This design was run with a modified .lib file in place of the original IHP SG13G2 PDK's. Gate delays, capacitances and power were changed (see the excerpt below), so these are not the results of the original IHP SG13G2. The PDK's .lef, .gds and wire RC files are unchanged.

### src/rtl/btn_pkg.sv
// Shared types and constants for the button debouncer and related front-end inputs.
// Optional build macro used by btn_debounce: BTN_DEBOUNCE_INVERT_EN.
package btn_pkg;

  // Debounce FSM states: two settled levels plus one qualifying state for each direction.
  typedef enum logic [1:0] {
    STABLE_LO = 2'b00,
    WAIT_HI   = 2'b01,
    STABLE_HI = 2'b10,
    WAIT_LO   = 2'b11
  } db_state_t;

  // 10 ms at 100 MHz.
  localparam int DB_STABLE_CYCLES_DEFAULT = 1000000;
  localparam int DB_CNT_WIDTH_DEFAULT     = 20;
  // Short qualification window used by simulation builds.
  localparam int DB_STABLE_CYCLES_SIM     = 4;

  // Debounced level that belongs to a state: high while settled high or qualifying a release.
  function automatic logic db_level_of(input db_state_t st);
    return (st == STABLE_HI) || (st == WAIT_LO);
  endfunction

  // A state is busy while a candidate transition is being qualified.
  function automatic logic db_busy_of(input db_state_t st);
    return (st == WAIT_HI) || (st == WAIT_LO);
  endfunction

endpackage

### src/rtl/btn_debounce_if.sv
// Signal bundle between a raw button pin, its debouncer and downstream logic.
// There is no valid/ready handshake here: btn_in is a free-running asynchronous
// pin sampled every cycle, and level/busy are registered levels that are
// meaningful on every cycle (level feeds an edge detector, not a transaction).
// dbg_state/dbg_cnt expose the debouncer's FSM state and stability counter.
interface btn_debounce_if #(
  parameter int CNT_WIDTH = btn_pkg::DB_CNT_WIDTH_DEFAULT
);
  import btn_pkg::*;

  logic                 btn_in;
  logic                 level;
  logic                 busy;
  db_state_t            dbg_state;
  logic [CNT_WIDTH-1:0] dbg_cnt;

  // Button/consumer side: drives the pin, observes the conditioned outputs.
  modport master (
    output btn_in,
    input  level,
    input  busy,
    input  dbg_state,
    input  dbg_cnt
  );

  // Debouncer side.
  modport slave (
    input  btn_in,
    output level,
    output busy,
    output dbg_state,
    output dbg_cnt
  );

endinterface

### src/rtl/sync_2ff.sv
// One-bit two-flop synchroniser for asynchronous inputs; both flops clear on reset.
module sync_2ff (
  input  logic clk,
  input  logic rst,
  input  logic i_d,
  output logic o_q
);

  logic r_s1;
  logic r_s;

  // Two-stage capture of the asynchronous input into the clk domain.
  always_ff @(posedge clk or negedge rst) begin
    if (!rst) begin
      r_s1 <= 1'b0;
      r_s  <= 1'b0;
    end else begin
      r_s1 <= i_d;
      r_s  <= r_s1;
    end
  end

  assign o_q = r_s;

endmodule

### src/rtl/btn_debounce.sv
// Debouncer for one raw pushbutton: synchronise, then require STABLE_CYCLES
// consecutive samples at the new value before the registered level changes.
// Build option: define BTN_DEBOUNCE_INVERT_EN for active-low buttons with a
// pull-up; level=1 still means "pressed".
module btn_debounce #(
  parameter int STABLE_CYCLES = btn_pkg::DB_STABLE_CYCLES_DEFAULT,
  parameter int CNT_WIDTH     = btn_pkg::DB_CNT_WIDTH_DEFAULT
) (
  input logic           clk,
  input logic           rst,
  btn_debounce_if.slave bus
);
  import btn_pkg::*;

  // Terminal count: the sample that completes qualification is the one seen at this count.
  localparam logic [CNT_WIDTH-1:0] CNT_LAST = CNT_WIDTH'(STABLE_CYCLES - 1);
  localparam logic [CNT_WIDTH-1:0] CNT_ONE  = CNT_WIDTH'(1);

  logic                 w_pin;
  logic                 w_s;
  db_state_t            r_state;
  db_state_t            w_state_nxt;
  logic [CNT_WIDTH-1:0] r_cnt;
  logic [CNT_WIDTH-1:0] w_cnt_nxt;
  logic                 r_level;
  logic                 r_busy;

`ifdef BTN_DEBOUNCE_INVERT_EN
  assign w_pin = ~bus.btn_in;
`else
  assign w_pin = bus.btn_in;
`endif

  sync_2ff u_sync (
    .clk (clk),
    .rst (rst),
    .i_d (w_pin),
    .o_q (w_s)
  );

  // Next-state and counter: a sample disagreeing with the settled level starts a
  // qualification run; any sample back at the settled level abandons it.
  always_comb begin
    w_state_nxt = STABLE_LO;
    w_cnt_nxt   = '0;
    case (r_state)
      STABLE_LO: begin
        if (w_s) begin
          w_state_nxt = WAIT_HI;
          w_cnt_nxt   = CNT_ONE;
        end else begin
          w_state_nxt = STABLE_LO;
        end
      end
      WAIT_HI: begin
        if (!w_s) begin
          w_state_nxt = STABLE_LO;
        end else if (r_cnt == CNT_LAST) begin
          w_state_nxt = STABLE_HI;
        end else begin
          w_state_nxt = WAIT_HI;
          w_cnt_nxt   = r_cnt + CNT_ONE;
        end
      end
      STABLE_HI: begin
        if (!w_s) begin
          w_state_nxt = WAIT_LO;
          w_cnt_nxt   = CNT_ONE;
        end else begin
          w_state_nxt = STABLE_HI;
        end
      end
      WAIT_LO: begin
        if (w_s) begin
          w_state_nxt = STABLE_HI;
        end else if (r_cnt == CNT_LAST) begin
          w_state_nxt = STABLE_LO;
        end else begin
          w_state_nxt = WAIT_LO;
          w_cnt_nxt   = r_cnt + CNT_ONE;
        end
      end
      default: begin
        w_state_nxt = STABLE_LO;
        w_cnt_nxt   = '0;
      end
    endcase
  end

  // State, counter and registered outputs; level/busy are decoded from the next
  // state so they line up with the state register on the same edge.
  always_ff @(posedge clk or negedge rst) begin
    if (!rst) begin
      r_state <= STABLE_LO;
      r_cnt   <= '0;
      r_level <= 1'b0;
      r_busy  <= 1'b0;
    end else begin
      r_state <= w_state_nxt;
      r_cnt   <= w_cnt_nxt;
      r_level <= db_level_of(w_state_nxt);
      r_busy  <= db_busy_of(w_state_nxt);
    end
  end

  assign bus.level     = r_level;
  assign bus.busy      = r_busy;
  assign bus.dbg_state = r_state;
  assign bus.dbg_cnt   = r_cnt;

endmodule
### src/flat_wrapper.sv
// flat-port wrapper written by rule: the top's interface ports become plain ports
module btn_debounce_flat import btn_pkg::*;
#(
  parameter int STABLE_CYCLES = btn_pkg::DB_STABLE_CYCLES_DEFAULT,
  parameter int CNT_WIDTH     = btn_pkg::DB_CNT_WIDTH_DEFAULT
)
  (clk, rst, bus_btn_in, bus_level, bus_busy, bus_dbg_state, bus_dbg_cnt);
  btn_debounce_if #(.CNT_WIDTH(CNT_WIDTH)) bus_i ();
  input logic clk;
  input logic rst;
  input wire logic [$bits(bus_i.btn_in)-1:0] bus_btn_in;
  output wire logic [$bits(bus_i.level)-1:0] bus_level;
  output wire logic [$bits(bus_i.busy)-1:0] bus_busy;
  output wire logic [$bits(bus_i.dbg_state)-1:0] bus_dbg_state;
  output wire logic [$bits(bus_i.dbg_cnt)-1:0] bus_dbg_cnt;
  assign bus_i.btn_in = bus_btn_in;
  assign bus_level = bus_i.level;
  assign bus_busy = bus_i.busy;
  assign bus_dbg_state = bus_i.dbg_state;
  assign bus_dbg_cnt = bus_i.dbg_cnt;
  btn_debounce #(.STABLE_CYCLES(STABLE_CYCLES), .CNT_WIDTH(CNT_WIDTH)) u_core (.clk(clk), .rst(rst), .bus(bus_i));
endmodule
### config.mk
export PLATFORM = ihp-sg13g2
export DESIGN_NAME = btn_debounce_flat
export DESIGN_NICKNAME = d
export VERILOG_FILES = /design/src/rtl/btn_pkg.sv /design/src/rtl/btn_debounce_if.sv /design/src/rtl/sync_2ff.sv /design/src/rtl/btn_debounce.sv /design/src/flat_wrapper.sv
export SDC_FILE = /design/constraint.sdc
export NUM_CORES = 1
export LEC_CHECK = 0
export BUFFER_PORTS_ARGS = -buffer_cell sg13g2_buf_4
export CORE_MARGIN = 18
export CORE_UTILIZATION = 46
export CTS_CLUSTER_DIAMETER = 40
export DETAILED_ROUTE_END_ITERATION = 8
export LIB_FILES = /design/modified/sg13g2_stdcell_typ_1p20V_25C.lib
export PLACE_DENSITY = 0.81
export SYNTH_ARGS = -nofsm -noshare
export SYNTH_HDL_FRONTEND = slang
export SYNTH_HIERARCHICAL = 1
export SYNTH_SLANG_ARGS = --single-unit
### constraint.sdc
create_clock -name clk -period 1.1 [get_ports clk]
set_clock_uncertainty 0.05 [all_clocks]
set_input_delay 0.11 -clock clk [delete_from_list [all_inputs] [get_ports clk]]
set_output_delay 0.11 -clock clk [all_outputs]
set_load 0.02 [all_outputs]
### ihp-sg13g2_excerpts/config.mk
# Some lines of ihp-sg13g2/config.mk
# A value set with ?= is a default, which the design's own settings replace.
export DONT_USE_CELLS += \
sg13g2_lgcp_1 \
sg13g2_sighold \
sg13g2_slgcp_1 \
sg13g2_dfrbp_2
export MIN_ROUTING_LAYER    ?= Metal2
export MAX_ROUTING_LAYER    ?= Metal5
### ihp-sg13g2_excerpts/tech.lef
# Some lines of ihp-sg13g2/lef/sg13g2_tech.lef
LAYER Metal1
  TYPE ROUTING ;
  DIRECTION HORIZONTAL ;
  PITCH 0.42 ;
  WIDTH 0.16 ;
END Metal1
LAYER Metal2
  TYPE ROUTING ;
  DIRECTION VERTICAL ;
  PITCH 0.48 ;
  WIDTH 0.20 ;
END Metal2
LAYER Metal3
  TYPE ROUTING ;
  DIRECTION HORIZONTAL ;
  PITCH 0.42 ;
  WIDTH 0.20 ;
END Metal3
LAYER Metal4
  TYPE ROUTING ;
  DIRECTION VERTICAL ;
  PITCH 0.48 ;
  WIDTH 0.20 ;
END Metal4
LAYER Metal5
  TYPE ROUTING ;
  DIRECTION HORIZONTAL ;
  PITCH 0.42 ;
  WIDTH 0.20 ;
END Metal5
# Some lines of ihp-sg13g2/lef/sg13g2_stdcell.lef
SITE CoreSite
  CLASS CORE ;
  SIZE 0.48 BY 3.78 ;
END CoreSite
### ihp-sg13g2_excerpts/setRC.tcl
# Some lines of ihp-sg13g2/setRC.tcl
# kohm/um and pF/um, for estimates until the routed wires are extracted.
set_layer_rc -layer Metal2 -resistance 2.53519E-03 -capacitance 1.69121E-04
set_layer_rc -layer Metal3 -resistance 1.54329E-03 -capacitance 1.82832E-04
set_layer_rc -layer Metal4 -resistance 6.31424E-04 -capacitance 1.66454E-04
set_layer_rc -layer Metal5 -resistance 6.84051E-04 -capacitance 8.57431E-05
set_wire_rc -signal -resistance 2.07259E-03 -capacitance 1.73072E-04
set_wire_rc -clock -resistance 2.48603E-03 -capacitance 1.44812E-04
### ihp-sg13g2_excerpts/modified/cells.lib
/* modified .lib (not the original values) */
/* Excerpt of the modified library that the flow read. Cells: for some kinds of gate, the type with
   the most instances after synthesis of run 1. It also covers part of the worst setup path after
   synthesis of run 1. Some of that path's arcs have their delay table, with only the index points
   near the path's slews and loads. Of an arc's conditions, only those that set its delay on the
   path are kept. Further tables are examples, with their first few index points only. Other cells,
   attributes and tables are omitted. */
/* /design/modified/sg13g2_stdcell_typ_1p20V_25C.lib (modified) */
library (sg13g2_stdcell_typ_1p20V_25C) {
  delay_model : table_lookup;
  capacitive_load_unit (1,pf);
  leakage_power_unit : "1pW";
  time_unit : "1ns";
  voltage_unit : "1V";
  nom_voltage : 1.2;
  power_lut_template (POWER_7x7ds1) {
    variable_1 : input_transition_time;
    variable_2 : total_output_net_capacitance;
  }
  lu_table_template (TIMING_DELAY_7x7ds1) {
    variable_1 : input_net_transition;
    variable_2 : total_output_net_capacitance;
  }
  power_lut_template (passive_POWER_7x1ds1) {
    variable_1 : input_transition_time;
  }
  cell (sg13g2_a21oi_1) {
    area : 9.072;
    cell_leakage_power : 77.8444;
    pin (Y) {
      direction : "output";
      function : "!((A1*A2)+B1)";
      timing () {
        related_pin : "A1";
        timing_sense : negative_unate;
        timing_type : combinational;
        cell_rise (TIMING_DELAY_7x7ds1) {
          index_1 ("0.0186, 0.0966");
          index_2 ("0.001, 0.0234, 0.039");
          values ( \
            "0.0351826, 0.134027, 0.201552", \
            "0.0544859, 0.158371, 0.226214" \
          );
        }
      }
    }
    pin (A1) {
      direction : "input";
      capacitance : 0.00277281;
    }
    pin (A2) {
      direction : "input";
      capacitance : 0.00280553;
    }
    pin (B1) {
      direction : "input";
      capacitance : 0.00264803;
    }
  }
  cell (sg13g2_and4_1) {
    area : 14.5152;
    cell_leakage_power : 142.794;
    pin (X) {
      direction : "output";
      function : "(A*B*C*D)";
      timing () {
        related_pin : "A";
        timing_sense : positive_unate;
        timing_type : combinational;
        cell_rise (TIMING_DELAY_7x7ds1) {
          index_1 ("0.0186, 0.0966, 0.174");
          index_2 ("0.001, 0.0234");
          values ( \
            "0.0978534, 0.169119", \
            "0.12372, 0.195575", \
            "0.144845, 0.21749" \
          );
        }
      }
    }
    pin (A) {
      direction : "input";
      capacitance : 0.00282003;
    }
    pin (B) {
      direction : "input";
      capacitance : 0.00296999;
    }
    pin (C) {
      direction : "input";
      capacitance : 0.00296452;
    }
    pin (D) {
      direction : "input";
      capacitance : 0.00297399;
    }
  }
  cell (sg13g2_buf_1) {
    area : 7.2576;
    cell_leakage_power : 69.4997;
    pin (X) {
      direction : "output";
      function : "A";
      timing () {
        related_pin : "A";
        timing_sense : positive_unate;
        timing_type : combinational;
        cell_rise (TIMING_DELAY_7x7ds1) {
          index_1 ("0.0186, 0.0966, 0.174");
          index_2 ("0.001, 0.0234, 0.039");
          values ( \
            "0.0457248, 0.10609, 0.14618", \
            "0.0763364, 0.13729, 0.177445", \
            "0.095485, 0.157117, 0.197196" \
          );
        }
      }
    }
    pin (A) {
      direction : "input";
      capacitance : 0.00276134;
    }
  }
  cell (sg13g2_dfrbpq_1) {
    area : 48.9888;
    cell_leakage_power : 342.046;
    pin (Q) {
      direction : "output";
      function : "IQ";
      timing () {
        related_pin : "CLK";
        timing_sense : non_unate;
        timing_type : rising_edge;
        cell_rise (TIMING_DELAY_7x7ds1) {
          index_1 ("0.0186, 0.0966");
          index_2 ("0.039, 0.0648");
          values ( \
            "0.132436, 0.168371", \
            "0.151567, 0.187323" \
          );
        }
      }
    }
    pin (CLK) {
      direction : "input";
      capacitance : 0.00265889;
      internal_power () {
        rise_power (passive_POWER_7x1ds1) {
          index_1 ("0.0186, 0.0966, 0.174");
          values ( \
            "0.0110468, 0.0106605, 0.0106869" \
          );
        }
      }
    }
    pin (D) {
      direction : "input";
      capacitance : 0.00136284;
    }
    pin (RESET_B) {
      direction : "input";
      capacitance : 0.00488319;
    }
    ff (IQ,IQN) {
      clear : "RESET_B'";
      clocked_on : "CLK";
      next_state : "D";
    }
  }
  cell (sg13g2_inv_1) {
    area : 5.4432;
    cell_leakage_power : 64.2633;
    pin (Y) {
      direction : "output";
      function : "!(A)";
      timing () {
        related_pin : "A";
        timing_sense : negative_unate;
        timing_type : combinational;
        cell_rise (TIMING_DELAY_7x7ds1) {
          index_1 ("0.0186, 0.0966");
          index_2 ("0.001, 0.0234");
          values ( \
            "0.0125445, 0.0517871", \
            "0.0242984, 0.0777012" \
          );
        }
      }
    }
    pin (A) {
      direction : "input";
      capacitance : 0.0031542;
    }
  }
  cell (sg13g2_mux2_1) {
    area : 18.144;
    cell_leakage_power : 157.657;
    pin (X) {
      direction : "output";
      function : "(!S*A0)+(S*A1)";
      timing () {
        related_pin : "S";
        timing_sense : negative_unate;
        timing_type : combinational;
        when : "(A0 * !A1)";
        cell_fall (TIMING_DELAY_7x7ds1) {
          index_1 ("0.174, 0.3294");
          index_2 ("0.001, 0.0234, 0.039");
          values ( \
            "0.117892, 0.158083, 0.180286", \
            "0.136507, 0.176755, 0.198897" \
          );
        }
      }
    }
    pin (A0) {
      direction : "input";
      capacitance : 0.00330885;
    }
    pin (A1) {
      direction : "input";
      capacitance : 0.00343269;
    }
    pin (S) {
      direction : "input";
      capacitance : 0.00600987;
    }
  }
  cell (sg13g2_nand4_1) {
    area : 10.8864;
    cell_leakage_power : 86.9932;
    pin (Y) {
      direction : "output";
      function : "!(A*B*C*D)";
      timing () {
        related_pin : "D";
        timing_sense : negative_unate;
        timing_type : combinational;
        cell_fall (TIMING_DELAY_7x7ds1) {
          index_1 ("0.0186, 0.0966");
          index_2 ("0.001, 0.0234");
          values ( \
            "0.0489442, 0.153925", \
            "0.0641885, 0.171091" \
          );
        }
      }
    }
    pin (A) {
      direction : "input";
      capacitance : 0.00335911;
    }
    pin (B) {
      direction : "input";
      capacitance : 0.0035221;
    }
    pin (C) {
      direction : "input";
      capacitance : 0.00354401;
    }
    pin (D) {
      direction : "input";
      capacitance : 0.00350923;
    }
  }
  cell (sg13g2_nor2_1) {
    area : 7.2576;
    cell_leakage_power : 71.3142;
    pin (Y) {
      direction : "output";
      function : "!(A+B)";
      internal_power () {
        related_pin : "B";
        rise_power (POWER_7x7ds1) {
          index_1 ("0.0186, 0.0966");
          index_2 ("0.001, 0.0234");
          values ( \
            "0.00191086, 0.00226826", \
            "0.0018395, 0.00205158" \
          );
        }
      }
    }
    pin (A) {
      direction : "input";
      capacitance : 0.00249336;
    }
    pin (B) {
      direction : "input";
      capacitance : 0.00239363;
    }
  }
  cell (sg13g2_nor4_1) {
    area : 10.8864;
    pin (Y) {
      direction : "output";
      function : "!(A+B+C+D)";
      timing () {
        related_pin : "C";
        timing_sense : negative_unate;
        timing_type : combinational;
        cell_rise (TIMING_DELAY_7x7ds1) {
          index_1 ("0.0186, 0.0966");
          index_2 ("0.001, 0.0234");
          values ( \
            "0.0790814, 0.295284", \
            "0.0984685, 0.316213" \
          );
        }
      }
    }
    pin (A) {
      direction : "input";
      capacitance : 0.00244913;
    }
    pin (B) {
      direction : "input";
      capacitance : 0.00246246;
    }
    pin (C) {
      direction : "input";
      capacitance : 0.00243731;
    }
    pin (D) {
      direction : "input";
      capacitance : 0.00232272;
    }
  }
  cell (sg13g2_o21ai_1) {
    area : 9.072;
    cell_leakage_power : 78.5168;
    pin (Y) {
      direction : "output";
      function : "!((A1+A2)*B1)";
      timing () {
        related_pin : "A1";
        timing_sense : negative_unate;
        timing_type : combinational;
        cell_rise (TIMING_DELAY_7x7ds1) {
          index_1 ("0.0186, 0.0966");
          index_2 ("0.001, 0.0234, 0.039");
          values ( \
            "0.0421101, 0.140885, 0.20852", \
            "0.0600694, 0.1613, 0.229113" \
          );
        }
      }
    }
    pin (A1) {
      direction : "input";
      capacitance : 0.00310183;
    }
    pin (A2) {
      direction : "input";
      capacitance : 0.00307335;
    }
    pin (B1) {
      direction : "input";
      capacitance : 0.00295286;
    }
  }
  cell (sg13g2_or3_1) {
    area : 12.7008;
    cell_leakage_power : 92.6615;
    pin (X) {
      direction : "output";
      function : "(A+B+C)";
      timing () {
        related_pin : "A";
        timing_sense : positive_unate;
        timing_type : combinational;
        cell_rise (TIMING_DELAY_7x7ds1) {
          index_1 ("0.0186, 0.0966, 0.174");
          index_2 ("0.001, 0.0234");
          values ( \
            "0.0548729, 0.112367", \
            "0.0896257, 0.147455", \
            "0.113253, 0.172011" \
          );
        }
      }
    }
    pin (A) {
      direction : "input";
      capacitance : 0.00210133;
    }
    pin (B) {
      direction : "input";
      capacitance : 0.00204738;
    }
    pin (C) {
      direction : "input";
      capacitance : 0.00194649;
    }
  }
  cell (sg13g2_xnor2_1) {
    area : 14.5152;
    cell_leakage_power : 140.232;
    pin (Y) {
      direction : "output";
      function : "!(A^B)";
      timing () {
        related_pin : "A";
        timing_sense : non_unate;
        timing_type : combinational;
        cell_rise (TIMING_DELAY_7x7ds1) {
          index_1 ("0.0186, 0.0966, 0.174");
          index_2 ("0.001, 0.0234");
          values ( \
            "0.0337256, 0.115577", \
            "0.0508014, 0.135521", \
            "0.0614093, 0.152748" \
          );
        }
      }
      internal_power () {
        related_pin : "B";
        rise_power (POWER_7x7ds1) {
          index_1 ("0.0186, 0.0966, 0.174");
          index_2 ("0.001, 0.0234, 0.039");
          values ( \
            "0.00620463, 0.00617885, 0.00603808", \
            "0.00594163, 0.00606459, 0.00603471", \
            "0.00594598, 0.00607547, 0.00603257" \
          );
        }
      }
    }
    pin (A) {
      direction : "input";
      capacitance : 0.0059591;
    }
    pin (B) {
      direction : "input";
      capacitance : 0.00539361;
    }
  }
}
(results with the modified .lib)
# Word-level counts from Yosys, hierarchy flattened
# Index checks and enable logic that the tools add are counted.
op_classes:
  n_addsub: 1
  n_mux: 13
  eq_ne: 7
  n_reduce_logical: 3
op_table:
  columns: ["operator", "n"]
  rows:
  - ["20-bit one-hot mux with 4 select lines", 1]
  - ["20-bit two-way mux", 3]
  - ["20-bit by 1-bit adder with 20-bit output, second input constant", 1]
  - ["20-bit equality test, second input constant", 1]
  - ["2-bit equality test, second input constant", 4]
  - ["2-bit two-way mux", 4]
  - ["2-bit one-hot mux with 4 select lines", 1]
  - ["2-bit by 1-bit equality test with 1-bit output, second input constant", 2]
  - ["1-bit two-way mux", 4]
  - ["2-bit logical NOT", 1]
  - ["1-bit logical OR", 2]
word_totals:
  word_cells: 30
  register_bits: 26
  input_bits: 3
  output_inout_bits: 24

# Longest topological paths before layout
# Gate-level depths: netlist of run 1.
depth:
  depth_word: 6
  ltp_mapped: 5
  depth_no_buf: 4

# Modules after synthesis
# Netlist of run 1, hierarchy kept.
by_module_without_submodules:
  columns: ["module", "n_inst", "seq_area_each_um2", "area_each_um2", "cells_each"]
  rows:
  - ["btn_debounce", 1, 1077.8, 2046.6, 118]
  - ["sync_2ff", 1, 98.0, 98.0, 2]

# Worst setup path after synthesis of run 1
# No wires, ideal clock.
synth_timing:
  path_kind: "register -> register"
  from: "reg u_core.r_cnt[0] (netlist: u_core/bus.dbg_cnt[0])"
  to: "reg u_core.r_cnt[18] (netlist: u_core/bus.dbg_cnt[18])"
  setup_time_ns: 0.066
  n_path_buf: 0
  required_time_ns: 0.984
  path_slack_ns: 0.269
  synth_period_minus_slack_ns: 0.831
  path_stages_with_launch: 5
  arrival_ns: 0.715
  cell_sequence: "dfrbpq_1 nand4_1 nor4_1 mux2_1 nor4_1"
synth_via:
  elab_chain_cells: 4
  word_cells_on_any_way: 6
  cone_classes: "1 x add/sub; 1 x eq/ne; 4 x mux"
synth_lines:
  columns: ["item", "line", "rtl"]
  rows:
  - ["start, declared", "btn_debounce.sv:23", "logic [CNT_WIDTH-1:0] r_cnt;"]
  - ["start signal, assigned", "btn_debounce.sv:100", "r_cnt <= w_cnt_nxt;"]
  - ["20-bit by 1-bit adder with 20-bit output or 20-bit equality test (tied branches)", null, null]
  - ["20-bit two-way mux *", "btn_debounce.sv:58, btn_debounce.sv:76", null]
  - ["20-bit two-way mux (on tied branches)", "btn_debounce.sv:74, btn_debounce.sv:56", null]
  - ["20-bit one-hot mux with 4 select lines *", "btn_debounce.sv:46", "case (r_state)"]
  - ["named net u_core.w_cnt_nxt[18]", "btn_debounce.sv:24", "logic [CNT_WIDTH-1:0] w_cnt_nxt;"]
# The timed path passes the listed nets; every way through them passes the cells marked *.

# Worst setup path in the final report of run 1
# Ends and elaborated chain as after synthesis.

# Cells and area after synthesis of run 1, for the excerpt's cell types
synth_cells_by_type:
  columns: ["lib_cell", "n", "total_area_um2"]
  rows:
  - ["dfrbpq_1", 24, 1175.7]
  - ["nor2_1", 19, 137.9]
  - ["xnor2_1", 10, 145.2]
  - ["nand4_1", 8, 87.1]
  - ["a21oi_1", 7, 63.5]
  - ["o21ai_1", 6, 54.4]
  - ["or3_1", 5, 63.5]
  - ["nor4_1", 5, 54.4]
  - ["buf_1", 3, 21.8]
  - ["inv_1", 3, 16.3]
  - ["mux2_1", 2, 36.3]
  - ["and4_1", 2, 29.0]
  - ["other types (10)", 26, 259.5]
  - ["all cells", 120, 2144.6]

# Worst setup path after synthesis of run 1, arc by arc
# No wires, ideal clock.
synth_launch:
  path_kind: "register -> register"
  launch_clk_at_ns: 0.0000
synth_arcs:
  columns: ["lib_cell", "pins", "edge_in_out", "in_slew_ns", "load_pF", "arc_delay_ns", "out_arrival_ns"]
  rows:
  - ["dfrbpq_1", "CLK->Q", "rise->rise", 0.0000, 0.0422, 0.1323, 0.1323]
  - ["nand4_1", "D->Y", "rise->fall", 0.0892, 0.0195, 0.1510, 0.2834]
  - ["nor4_1", "A->Y", "fall->rise", 0.1447, 0.0115, 0.2248, 0.5082]
  - ["mux2_1", "S->X", "rise->fall", 0.2048, 0.0024, 0.1241, 0.6323]
  - ["nor4_1", "C->Y", "fall->rise", 0.0208, 0.0014, 0.0830, 0.7153]
synth_capture:
  arrival_ns: 0.7153
  required_time_ns: 0.9838
  path_slack_ns: 0.2685

(results with the modified .lib)
==> results of run 1 <==
[per-layer routing]
metal,track usage,vias up,share of wire
Metal1,-,508,-
Metal2,0.148,440,0.60
Metal3,0.0704,16,0.39
Metal4,0,0,0.017
Metal5,0,-,0
[layout make-up]
class,instances,area [um2]
Timing Repair Buffer,33,446
Sequential cell,24,1180
Inverter,3,16.3
Fill cell,232,1750
Multi-Input combinational cell,89,916
Clock buffer,5,45.4
[worst min path at each step]
stage,start,to,slack (ns),depth (start not counted)
after CTS,rst,u_core/bus.dbg_cnt[7],0.01,1
final,u_core/u_sync/r_s1,u_core/u_sync/o_q,0.05,0
after detailed placement,u_core/u_sync/r_s1,u_core/u_sync/o_q,0.04,0
after global routing,u_core/u_sync/r_s1,u_core/u_sync/o_q,0.05,0
after global placement,u_core/u_sync/r_s1,u_core/u_sync/o_q,0.04,0
after floorplan,u_core/u_sync/r_s1,u_core/u_sync/o_q,0.04,0
[worst max-delay path, cell delays in order (launching register included)]
cell,delay (ns)
dfrbpq_1,0.13
nand4_1,0.19
nor4_1,0.25
mux2_1,0.13
nor4_1,0.10
[logic make-up after synthesis]
kind of cell           count (synthesis)
multiplexers                           2
AO/OA/AOI/OAI                         13
buffers and inverters                  7
AND/OR/NAND/NOR                       60
XOR/XNOR                              14
flip-flops                            24
[report_power, final]
group / total, W / internal, W / switching, W
Clock: 0.000244 / 0.0000711 / 0.000173
Sequential: 0.00118 / 0.00118 / 0.00000794
Combinational: 0.0000458 / 0.0000173 / 0.0000285
Total: 0.00147 / 0.00127 / 0.000209
[stage by stage]
stage,power (W),utilization,hold WS [ns],cell area (um2),cells
2_1_floorplan,0.00122,-,0.0405,2140,120
3_3_place_gp,0.00125,0.580,0.0410,2520,147
3_5_place_dp,0.00125,0.580,0.0424,2520,147
4_1_cts,0.00148,0.594,0.0116,2580,153
5_1_grt,0.00151,0.598,0.0542,2600,154
6_report,0.00147,0.598,0.0501,2600,154
[registers in the layout (all words and copies together), names as in the netlist]
signal              count
u_core/u_sync/o_q       1
u_core/u_sync/r_s1      1
u_core/bus.dbg_cnt     20
u_core/bus.level        1
u_core/bus.busy         1
[cell usage in the layout (no fill, tap or decap), types with 2 or more instances in the layout]
cell           count
nor2b_1            3
inv_1              3
nand3_1            4
buf_2              5
nor2_1            19
or3_1              5
and4_1             2
a21oi_1            7
mux2_1             2
nor4_1             5
dfrbpq_1          24
nand4_1            8
xor2_1             4
nor3_1             3
buf_1              5
and2_1             2
buf_4             26
dlygate4sd3_1      2
xnor2_1           10
o21ai_1            6
nand2_1            6
[repair_timing]
action                                  in CTS  in global routing
endpoints found under the hold margin        1                  4
hold buffers                                 1                  1
endpoints found under the setup margin       0                  0
==> impl_results.md, run 1 <==
* Status: finished clean
* Critical Path End: u_core/bus.dbg_cnt[18]
* Tmin final at 0.929 ns
* Mux contribution to synthesized area at 0.0169
* Power Density at 567 mW/mm2
* Starting Density at 0.493
* Fmax at 1080 MHz
* Final hold vios at 0
* Synth unique cells at 22
* Post-route ant nets at 0
* Htree depth at 2
* Via density at 6.26
* Die Area at 0.0109 mm2
* Post-synthesis compound-gate area fraction at 0.0550
* Most frequent cell after synthesis: dfrbpq_1
* Total gr overflow at 0
* Crit path DAT at 0.99 ns
* Reg2reg setup slack at 0.17 ns
* Cell types with the highest counts after synthesis: dfrbpq_1, nor2_1, xnor2_1
* Worst r2r src: u_core/bus.dbg_cnt[0]
* Routed Wire Length at 3770 um
* Setup-failing EPs final at 0
* Die W at 104 um
* Ranking of synthesized cells by area: dfrbpq_1, xnor2_1, nor2_1, nand4_1, or3_1
* Layout Area Growth over Synthesis at 21.2%
* GPL Wtd Cong at 0.470
* Max-cap violation count at 0
* TritonRoute pass-1 iters at 4
* Avg Inst Size Synth at 17.9 um2
* HPWL after DPL at 2910 um
* DP Worst Slack at 0.194 ns
* Mapped Cells at 120
* Reg2Reg Depth at 4
* Max Buffers Root-to-Sink at 2
* TritonCTS Buffers at 5
* Leak at 97.8 nW
* Worst setup SP type: flip-flop
* Max-fanout violation count at 0
* Antenna violations before repair at 0
* Peak supply drop at 4920 uV
* Simple-gate share of the synthesized area at 0.261
* PortBufs at 26
* Final period util at 0.845
* Synth Flop Type: dfrbpq_1
* Final #Nets at 159
* Post-CTS setup buffers at 0
* Yosys reg bits at 24
* DRC at 0
* Die H at 104 um
* WL/cell at 24.5 um
* TritonCTS Sinks at 24
* Max Slew Vio Count at 0
* Worst r2r dst: u_core/bus.dbg_cnt[18]
* Std-Cell Rows at 17
* Largest net degree at the start of global routing at 9
* Tap Cells at 0
* Slew headroom at 0.912
* DRT Metal2 WL at 2250 um
* Post-synthesis sequential area ratio at 0.548
* CP Max Fanout at 8
* Share of the synthesized area in the top cell type at 0.548
* Critical path required time at 1.16 ns
* Worst setup margin at 0.171 ns
* Crit path from: u_core/bus.dbg_cnt[0]
* Skew-Pair Late Insertion Delay at 0.18 ns
* XOR/XNOR share of the synthesized area at 0.0948
* Syn Nets at 123
* DR iter-0 viols at 44
* CTS clk-pin slew, worst paths at 0.06 ns
* Metal4 WL at 63 um
* WS Path Type: reg2reg
* RSZ-0062 raised after global routing: no
* First-pass GRT wire length at 6100 um
* Top Ports at 27
* Metal3 wire len at 1460 um
* Share of cells above drive strength 1 at 0.201
* Hold Path Class: reg2reg
* Total Routing Usage GR at 0.0519
* Worst slew pin tran at 0.220 ns
* Vias post-DR at 964
* Warning count from the yosys run at 5
* Largest family of logic cells by synthesized area: simple AND/OR/NAND/NOR gates
* Root Driver: buf_2
* TritonCTS clock tree: done
* Sum of negative setup slack at 0 ns
* Cell area after synthesis at 0.00214 mm2
* Synth area leader: dfrbpq_1
* Critical path capture point type: flip-flop
* Core area at 0.00435 mm2
* Resize count post-CTS at 0
* Antenna diodes at 0
* Vias in the first global route at 983
Note: power is estimated with default switching activity, not from simulation.
==> inputs of run 2 (changes only) <==
Settings changed: ABC_AREA from default to 1, PLACE_DENSITY 0.81 to 0.85.
Clock period 1.1 ns to 0.8 ns, I/O delays scaled along.
(results with the modified .lib)
==> run 2 against run 1 <==
  * The flow now finishes with violations (negative setup slack)
  * Flip-flop and latch count unchanged
  * Non-clock buffer count grew 37
  * Highest routed layer unchanged
  * Critical path type unchanged
  * Fmax shrank 4.4%
  * Critical path depth up 9
  * Clock-buffer cell count grew 3
  * Register-to-register slack got worse by 0.34 ns
  * Routed wire length grew 15%
  * Die area is 4.1% lower
  * Worst setup slack lost 0.34 ns
  * Area after synthesis down 6.2%
==> impl_results.md, run 2 <==
* Most frequent cells in the layout: buf_1, buf_4, inv_1
* Top Ports at 27
* DRC at 0
* Root Driver: buf_2
* Syn Nets at 131
* Max-cap violation count at 0
* Cell types with the highest counts after synthesis: inv_1, dfrbpq_1, nand2_1
* Share of the synthesized area in the top cell type at 0.584
* Avg Inst Size Synth at 15.7 um2
* Final core occ at 0.676
* Warning count from the yosys run at 5
* Tap Cells at 0
* Status: finished with violations
* HPWL after DPL at 3060 um
* Hold Path Class: reg2reg
* Vias post-DR at 1112
* Worst r2r dst: u_core/bus.dbg_cnt[19]
* TritonCTS Buffers at 5
* Metal3 wire len at 1790 um
* TritonRoute pass-1 iters at 4
* Power Density at 732 mW/mm2
* Area post-placement at 0.00253 mm2
* Synth area leader: dfrbpq_1
* WS Path Type: reg2reg
* Share of cells above drive strength 1 at 0.315
* Max FFs per register at 20
* TritonCTS Sinks at 24
* Peak supply drop at 4300 uV
* GPL Wtd Cong at 0.522
* Antenna violations before repair at 0
* Die W at 102 um
* Hold path endpoint: u_core/u_sync/o_q
* Metal4 WL at 176 um
* Reg2reg setup slack at -0.17 ns
* Post-route cell area at 0.00286 mm2
* Die Area at 0.0104 mm2
* Yosys reg bits at 24
* Reg2Reg Depth at 13
* Synth Flop Type: dfrbpq_1
* First-pass GRT wire length at 6990 um
* Failing checks: negative setup slack
* WL/cell at 21.3 um
* Hold Startpoint: u_core/u_sync/r_s1
* Mapped Cells at 128
* Sum of negative setup slack at -1.61 ns
* Tmin final at 0.972 ns
* Die H at 102 um
* Slew headroom at 0.917
* Final period util at 1.21
* CTS clk-pin slew, worst paths at 0.07 ns
* Std-Cell Rows at 17
* Max Slew Vio Count at 0
* Fmax at 1030 MHz
* Ranking of synthesized cells by area: dfrbpq_1, inv_1, nand2_1, nor2_1, nand4_1
* DP Worst Slack at -0.127 ns
* Routed Wire Length at 4330 um
* Most frequent cell after synthesis: inv_1
* Setup-failing EPs final at 15
* Worst setup SP type: flip-flop
* Total gr overflow at 0
* Cell area after synthesis at 0.00201 mm2
* DR iter-0 viols at 53
* Hold slack final at 0.0501 ns
* Worst r2r src: u_core/bus.dbg_cnt[0]
* PortBufs at 26
* Largest net degree at the start of global routing at 9
* Via density at 5.48
* Final #Nets at 205
* Layout Area Growth over Synthesis at 42.0%
* Starting Density at 0.476
* Final hold vios at 0
* Synth unique cells at 20
* Leak at 84.3 nW
* Vias in the first global route at 1132
* Leading cell type in the layout, fill and taps excluded: buf_1
* Hold Crit Depth at 0
* RSZ-0062 raised after global routing: yes
* Max-fanout violation count at 0
* Antenna diodes at 0
* Skew-Pair Late Insertion Delay at 0.19 ns
* Htree depth at 2
* Worst slew pin tran at 0.209 ns
* TritonCTS clock tree: done
* Worst setup margin at -0.172 ns
* Critical path capture point type: flip-flop
* Crit path DAT at 1.06 ns
* Core area at 0.00423 mm2
* Post-synthesis sequential area ratio at 0.584
* DRT Metal2 WL at 2360 um
* Post-route ant nets at 0
* Max Buffers Root-to-Sink at 2
* Critical path required time at 0.89 ns
* Total Routing Usage GR at 0.0605
* CP Max Fanout at 4
## run 2: layout make-up
class                   instances  area (um2)
inverters                      29         171
clock buffers                   8        67.1
flip-flops and latches         24        1180
repair buffers                 70         726
multi-input cells              72         713
fillers                       200        1370
## run 2: critical path, cell delays in order, from the launching register on
cell and delay (ns):
dfrbpq_2 0.10, nand3_1 0.08, nor2b_2 0.06, nand4_1 0.08
nor2b_2 0.06, nand4_1 0.08, nor2b_2 0.06, nand4_1 0.08
nor2b_2 0.09, nand3_1 0.09, nand2_1 0.03, nand2_1 0.03
nand2_1 0.02, inv_1 0.01
## run 2: per-layer routing
| metal | share of wire | GRT usage |
|---|---|---|
| Metal5 | 0 | 0 |
| Metal4 | 0.041 | 0.00140 |
| Metal3 | 0.41 | 0.0880 |
| Metal2 | 0.54 | 0.163 |
## run 2: kinds of logic (layout without fill, tap and decap cells)
kind of cell	after synthesis	after routing	synth area share
AND/OR/NAND/NOR	55	55	0.241
XOR/XNOR	1	1	0.00721
buffers and inverters	32	107	0.0911
AO/OA/AOI/OAI	15	15	0.0676
multiplexers	1	1	0.00902
flip-flops	24	24	0.584
## run 2: worst max path at each step
| stage | end | startpoint |
|---|---|---|
| after global placement | u_core/bus.dbg_cnt[19] | u_core/bus.dbg_cnt[2] |
| after global routing | u_core/bus.dbg_cnt[19] | u_core/bus.dbg_cnt[0] |
| after CTS | u_core/bus.dbg_cnt[19] | u_core/bus.dbg_cnt[0] |
| final | u_core/bus.dbg_cnt[19] | u_core/bus.dbg_cnt[0] |
| after detailed placement | u_core/bus.dbg_cnt[19] | u_core/bus.dbg_cnt[2] |
| after floorplan | u_core/bus.dbg_cnt[19] | u_core/bus.dbg_cnt[1] |
## run 2: metrics by stage
| stage | cells | power, W |
|---|---|---|
| after detailed placement | 172 | 0.00172 |
| after global placement | 172 | 0.00172 |
| after floorplan | 128 | 0.00168 |
| final | 203 | 0.00209 |
| after global routing | 203 | 0.00215 |
| after CTS | 199 | 0.00209 |
## run 2: report_power, final
part,internal [W],switching (W)
Clock,0.000130,0.000257
Combinational,0.0000279,0.0000509
Sequential,0.00162,0.00000607
## run 2: timing repair
item / 4_1_cts / 5_1_grt
hold buffers: 2 / 0
pin swaps: 6 / 6
setup buffers: 38 / 11
endpoints found under the setup margin: 13 / 17
resized for setup: 8 / 14
hold endpoints to repair: 2 / 0
==> inputs of run 3 (changes only) <==
Settings changed: PLACE_DENSITY 0.85 to 0.76.
(results with the modified .lib)
==> run 3 against run 2 <==
  * The run still ends with negative setup slack unresolved
  * Critical endpoint unchanged
  * First-iteration DRC count increased by 47%
  * Largest cell class unchanged
  * Final cell count decreased by 8.4%
  * Core utilization is 4.1 points lower
  * Sequential power about the same
  * Critical path type unchanged
==> impl_results.md, run 3 (synthesis results as in run 2) <==
* Critical Path End: u_core/bus.dbg_cnt[19]
* Non-filler cells in the finished layout at 186
* Most frequent CP cell: nor2b_2
* Register area at 0.00118 mm2
* PortBufs at 26
* Total gr overflow at 0
* Peak supply drop at 4910 uV
* Starting Density at 0.476
* Worst r2r dst: u_core/bus.dbg_cnt[19]
* Power Density at 775 mW/mm2
* Slowest cell on the critical path: dfrbpq_2
* Area post-placement at 0.00255 mm2
* Setup-failing EPs final at 9
* Share of cells above drive strength 1 at 0.263
* Max-fanout violation count at 0
* Leak at 87.4 nW
* Die H at 102 um
* GPL Wtd Cong at 0.500
* Final hold vios at 0
* Hold slack final at 0.0498 ns
* Die Area at 0.0104 mm2
* Critical path required time at 0.89 ns
* Antenna violations before repair at 0
* TritonCTS clock tree: done
* Reg2reg setup slack at -0.10 ns
* Htree depth at 2
* Number of fill cells at 229
* RSZ-0062 raised after global routing: yes
* Critical path's largest stage delay at 0.10 ns
* Failing checks: negative setup slack
* Most frequent cells in the layout: buf_1, buf_4, inv_1
* TritonCTS Buffers at 5
* TritonRoute pass-1 iters at 4
* Tmin final at 0.902 ns
* Std-Cell Rows at 17
* Internal power at 0.00178 W
* Metal4 WL at 147 um
* Core area at 0.00423 mm2
* Largest net degree at the start of global routing at 9
* Skew-Pair Late Insertion Delay at 0.19 ns
* Max Slew Vio Count at 0
* Reg power frac at 0.781
* Clock group share of total power at 0.183
* Max FFs per register at 20
* Fmax at 1110 MHz
* Worst setup SP type: flip-flop
* Metal3 wire len at 1680 um
* Crit path DAT at 0.99 ns
* Hold Path Class: reg2reg
* DR iter-0 viols at 78
* Worst r2r src: u_core/bus.dbg_cnt[0]
* Placed cell count at 174
* Tap Cells at 0
* WS Path Type: reg2reg
* Max-cap violation count at 0
* Vias in the first global route at 1083
* WL/cell at 20.6 um
* First-pass GRT wire length at 6580 um
* TritonCTS Sinks at 24
* CTS clk-pin slew, worst paths at 0.06 ns
* Sw power at 0.000304 W
* HPWL after DPL at 2950 um
* Post-route ant nets at 0
* Max Buffers Root-to-Sink at 2
* Antenna diodes at 0
* Share of total power in combinational logic at 0.036
* Sum of negative setup slack at -0.501 ns
* Top sig layer: Metal4
* Hold Startpoint: u_core/u_sync/r_s1
* Worst setup margin at -0.102 ns
* Root Driver: buf_2
* Layout Area Growth over Synthesis at 33.5%
* Critical path capture point type: flip-flop
* Final core occ at 0.635
* Total Routing Usage GR at 0.0574
* Slew headroom at 0.921
* CP Max Fanout at 4
* DRT Metal2 WL at 2000 um
* Vias post-DR at 1042
* Final period util at 1.13
* DRC at 0
* Leading cell type in the layout, fill and taps excluded: buf_1
* Die W at 102 um
* Status: finished with violations
* Multi-input logic area at 682 um2
* Crit path from: u_core/bus.dbg_cnt[0]
* Final #Nets at 188
* Top Ports at 27
* Post-route cell area at 0.00269 mm2
* Worst slew pin tran at 0.197 ns
* Reg2Reg Depth at 13
* Routed Wire Length at 3830 um
* Switching Share at 0.146
* Via density at 5.60
* CP Cell Sequence: nand3_1, nor2b_2, nand4_1, nor2b_2, nand4_1, nor2b_2, nand4_1, nor2b_2, nand3_1, nand2_1, nand2_1, nand2_1, inv_1
-- run 3: worst min-delay path by stage --
stage                   endpoint  slack [ns]  cells past startpoint
6_report       u_core/u_sync/o_q        0.05                      0
2_1_floorplan  u_core/u_sync/o_q        0.04                      0
3_3_place_gp   u_core/u_sync/o_q        0.04                      0
4_1_cts        u_core/u_sync/o_q        0.05                      0
5_1_grt        u_core/u_sync/o_q        0.05                      0
3_5_place_dp   u_core/u_sync/o_q        0.04                      0
-- run 3: metal layers --
metal,track usage,vias to the layer above
Metal1,-,536
Metal2,0.149,474
Metal3,0.0863,32
Metal4,0.00280,0
Metal5,0,-
-- run 3: area by class of cell --
class | count | share of cell area
Clock buffer | 8 | 0.0250
Inverter | 29 | 0.0608
Multi-Input combinational cell | 72 | 0.254
Sequential cell | 24 | 0.440
Timing Repair Buffer | 53 | 0.220
-- run 3: stage by stage --
step	worst slack, ns	power (W)
final	-0.102	0.00208
after global routing	-0.220	0.00214
after CTS	-0.0987	0.00210
after detailed placement	-0.104	0.00172
after global placement	-0.0691	0.00172
after floorplan	-0.189	0.00168
-- run 3: worst max-delay path: cells and delay by family, from the launching register on --
family | cells | cell delay (ns)
flops | 1 | 0.10
buf+inv | 1 | 0.01
simple gates | 12 | 0.70
-- run 3: repair_timing --
action,CTS,global route
setup buffers,1,2
pin swaps,2,2
setup endpoints to repair,12,15
hold endpoints to repair,3,0
hold buffers,2,0
resized for setup,5,2
-- run 3: power by group through the flow --
stage / sequential, W / clock, W / combinational (W)
after floorplan: 0.00166 / 0 / 0.0000212
after global placement: 0.00165 / 0 / 0.0000679
after detailed placement: 0.00165 / 0 / 0.0000695
after CTS: 0.00162 / 0.000398 / 0.0000757
after global routing: 0.00162 / 0.000438 / 0.0000854
final: 0.00163 / 0.000380 / 0.0000759
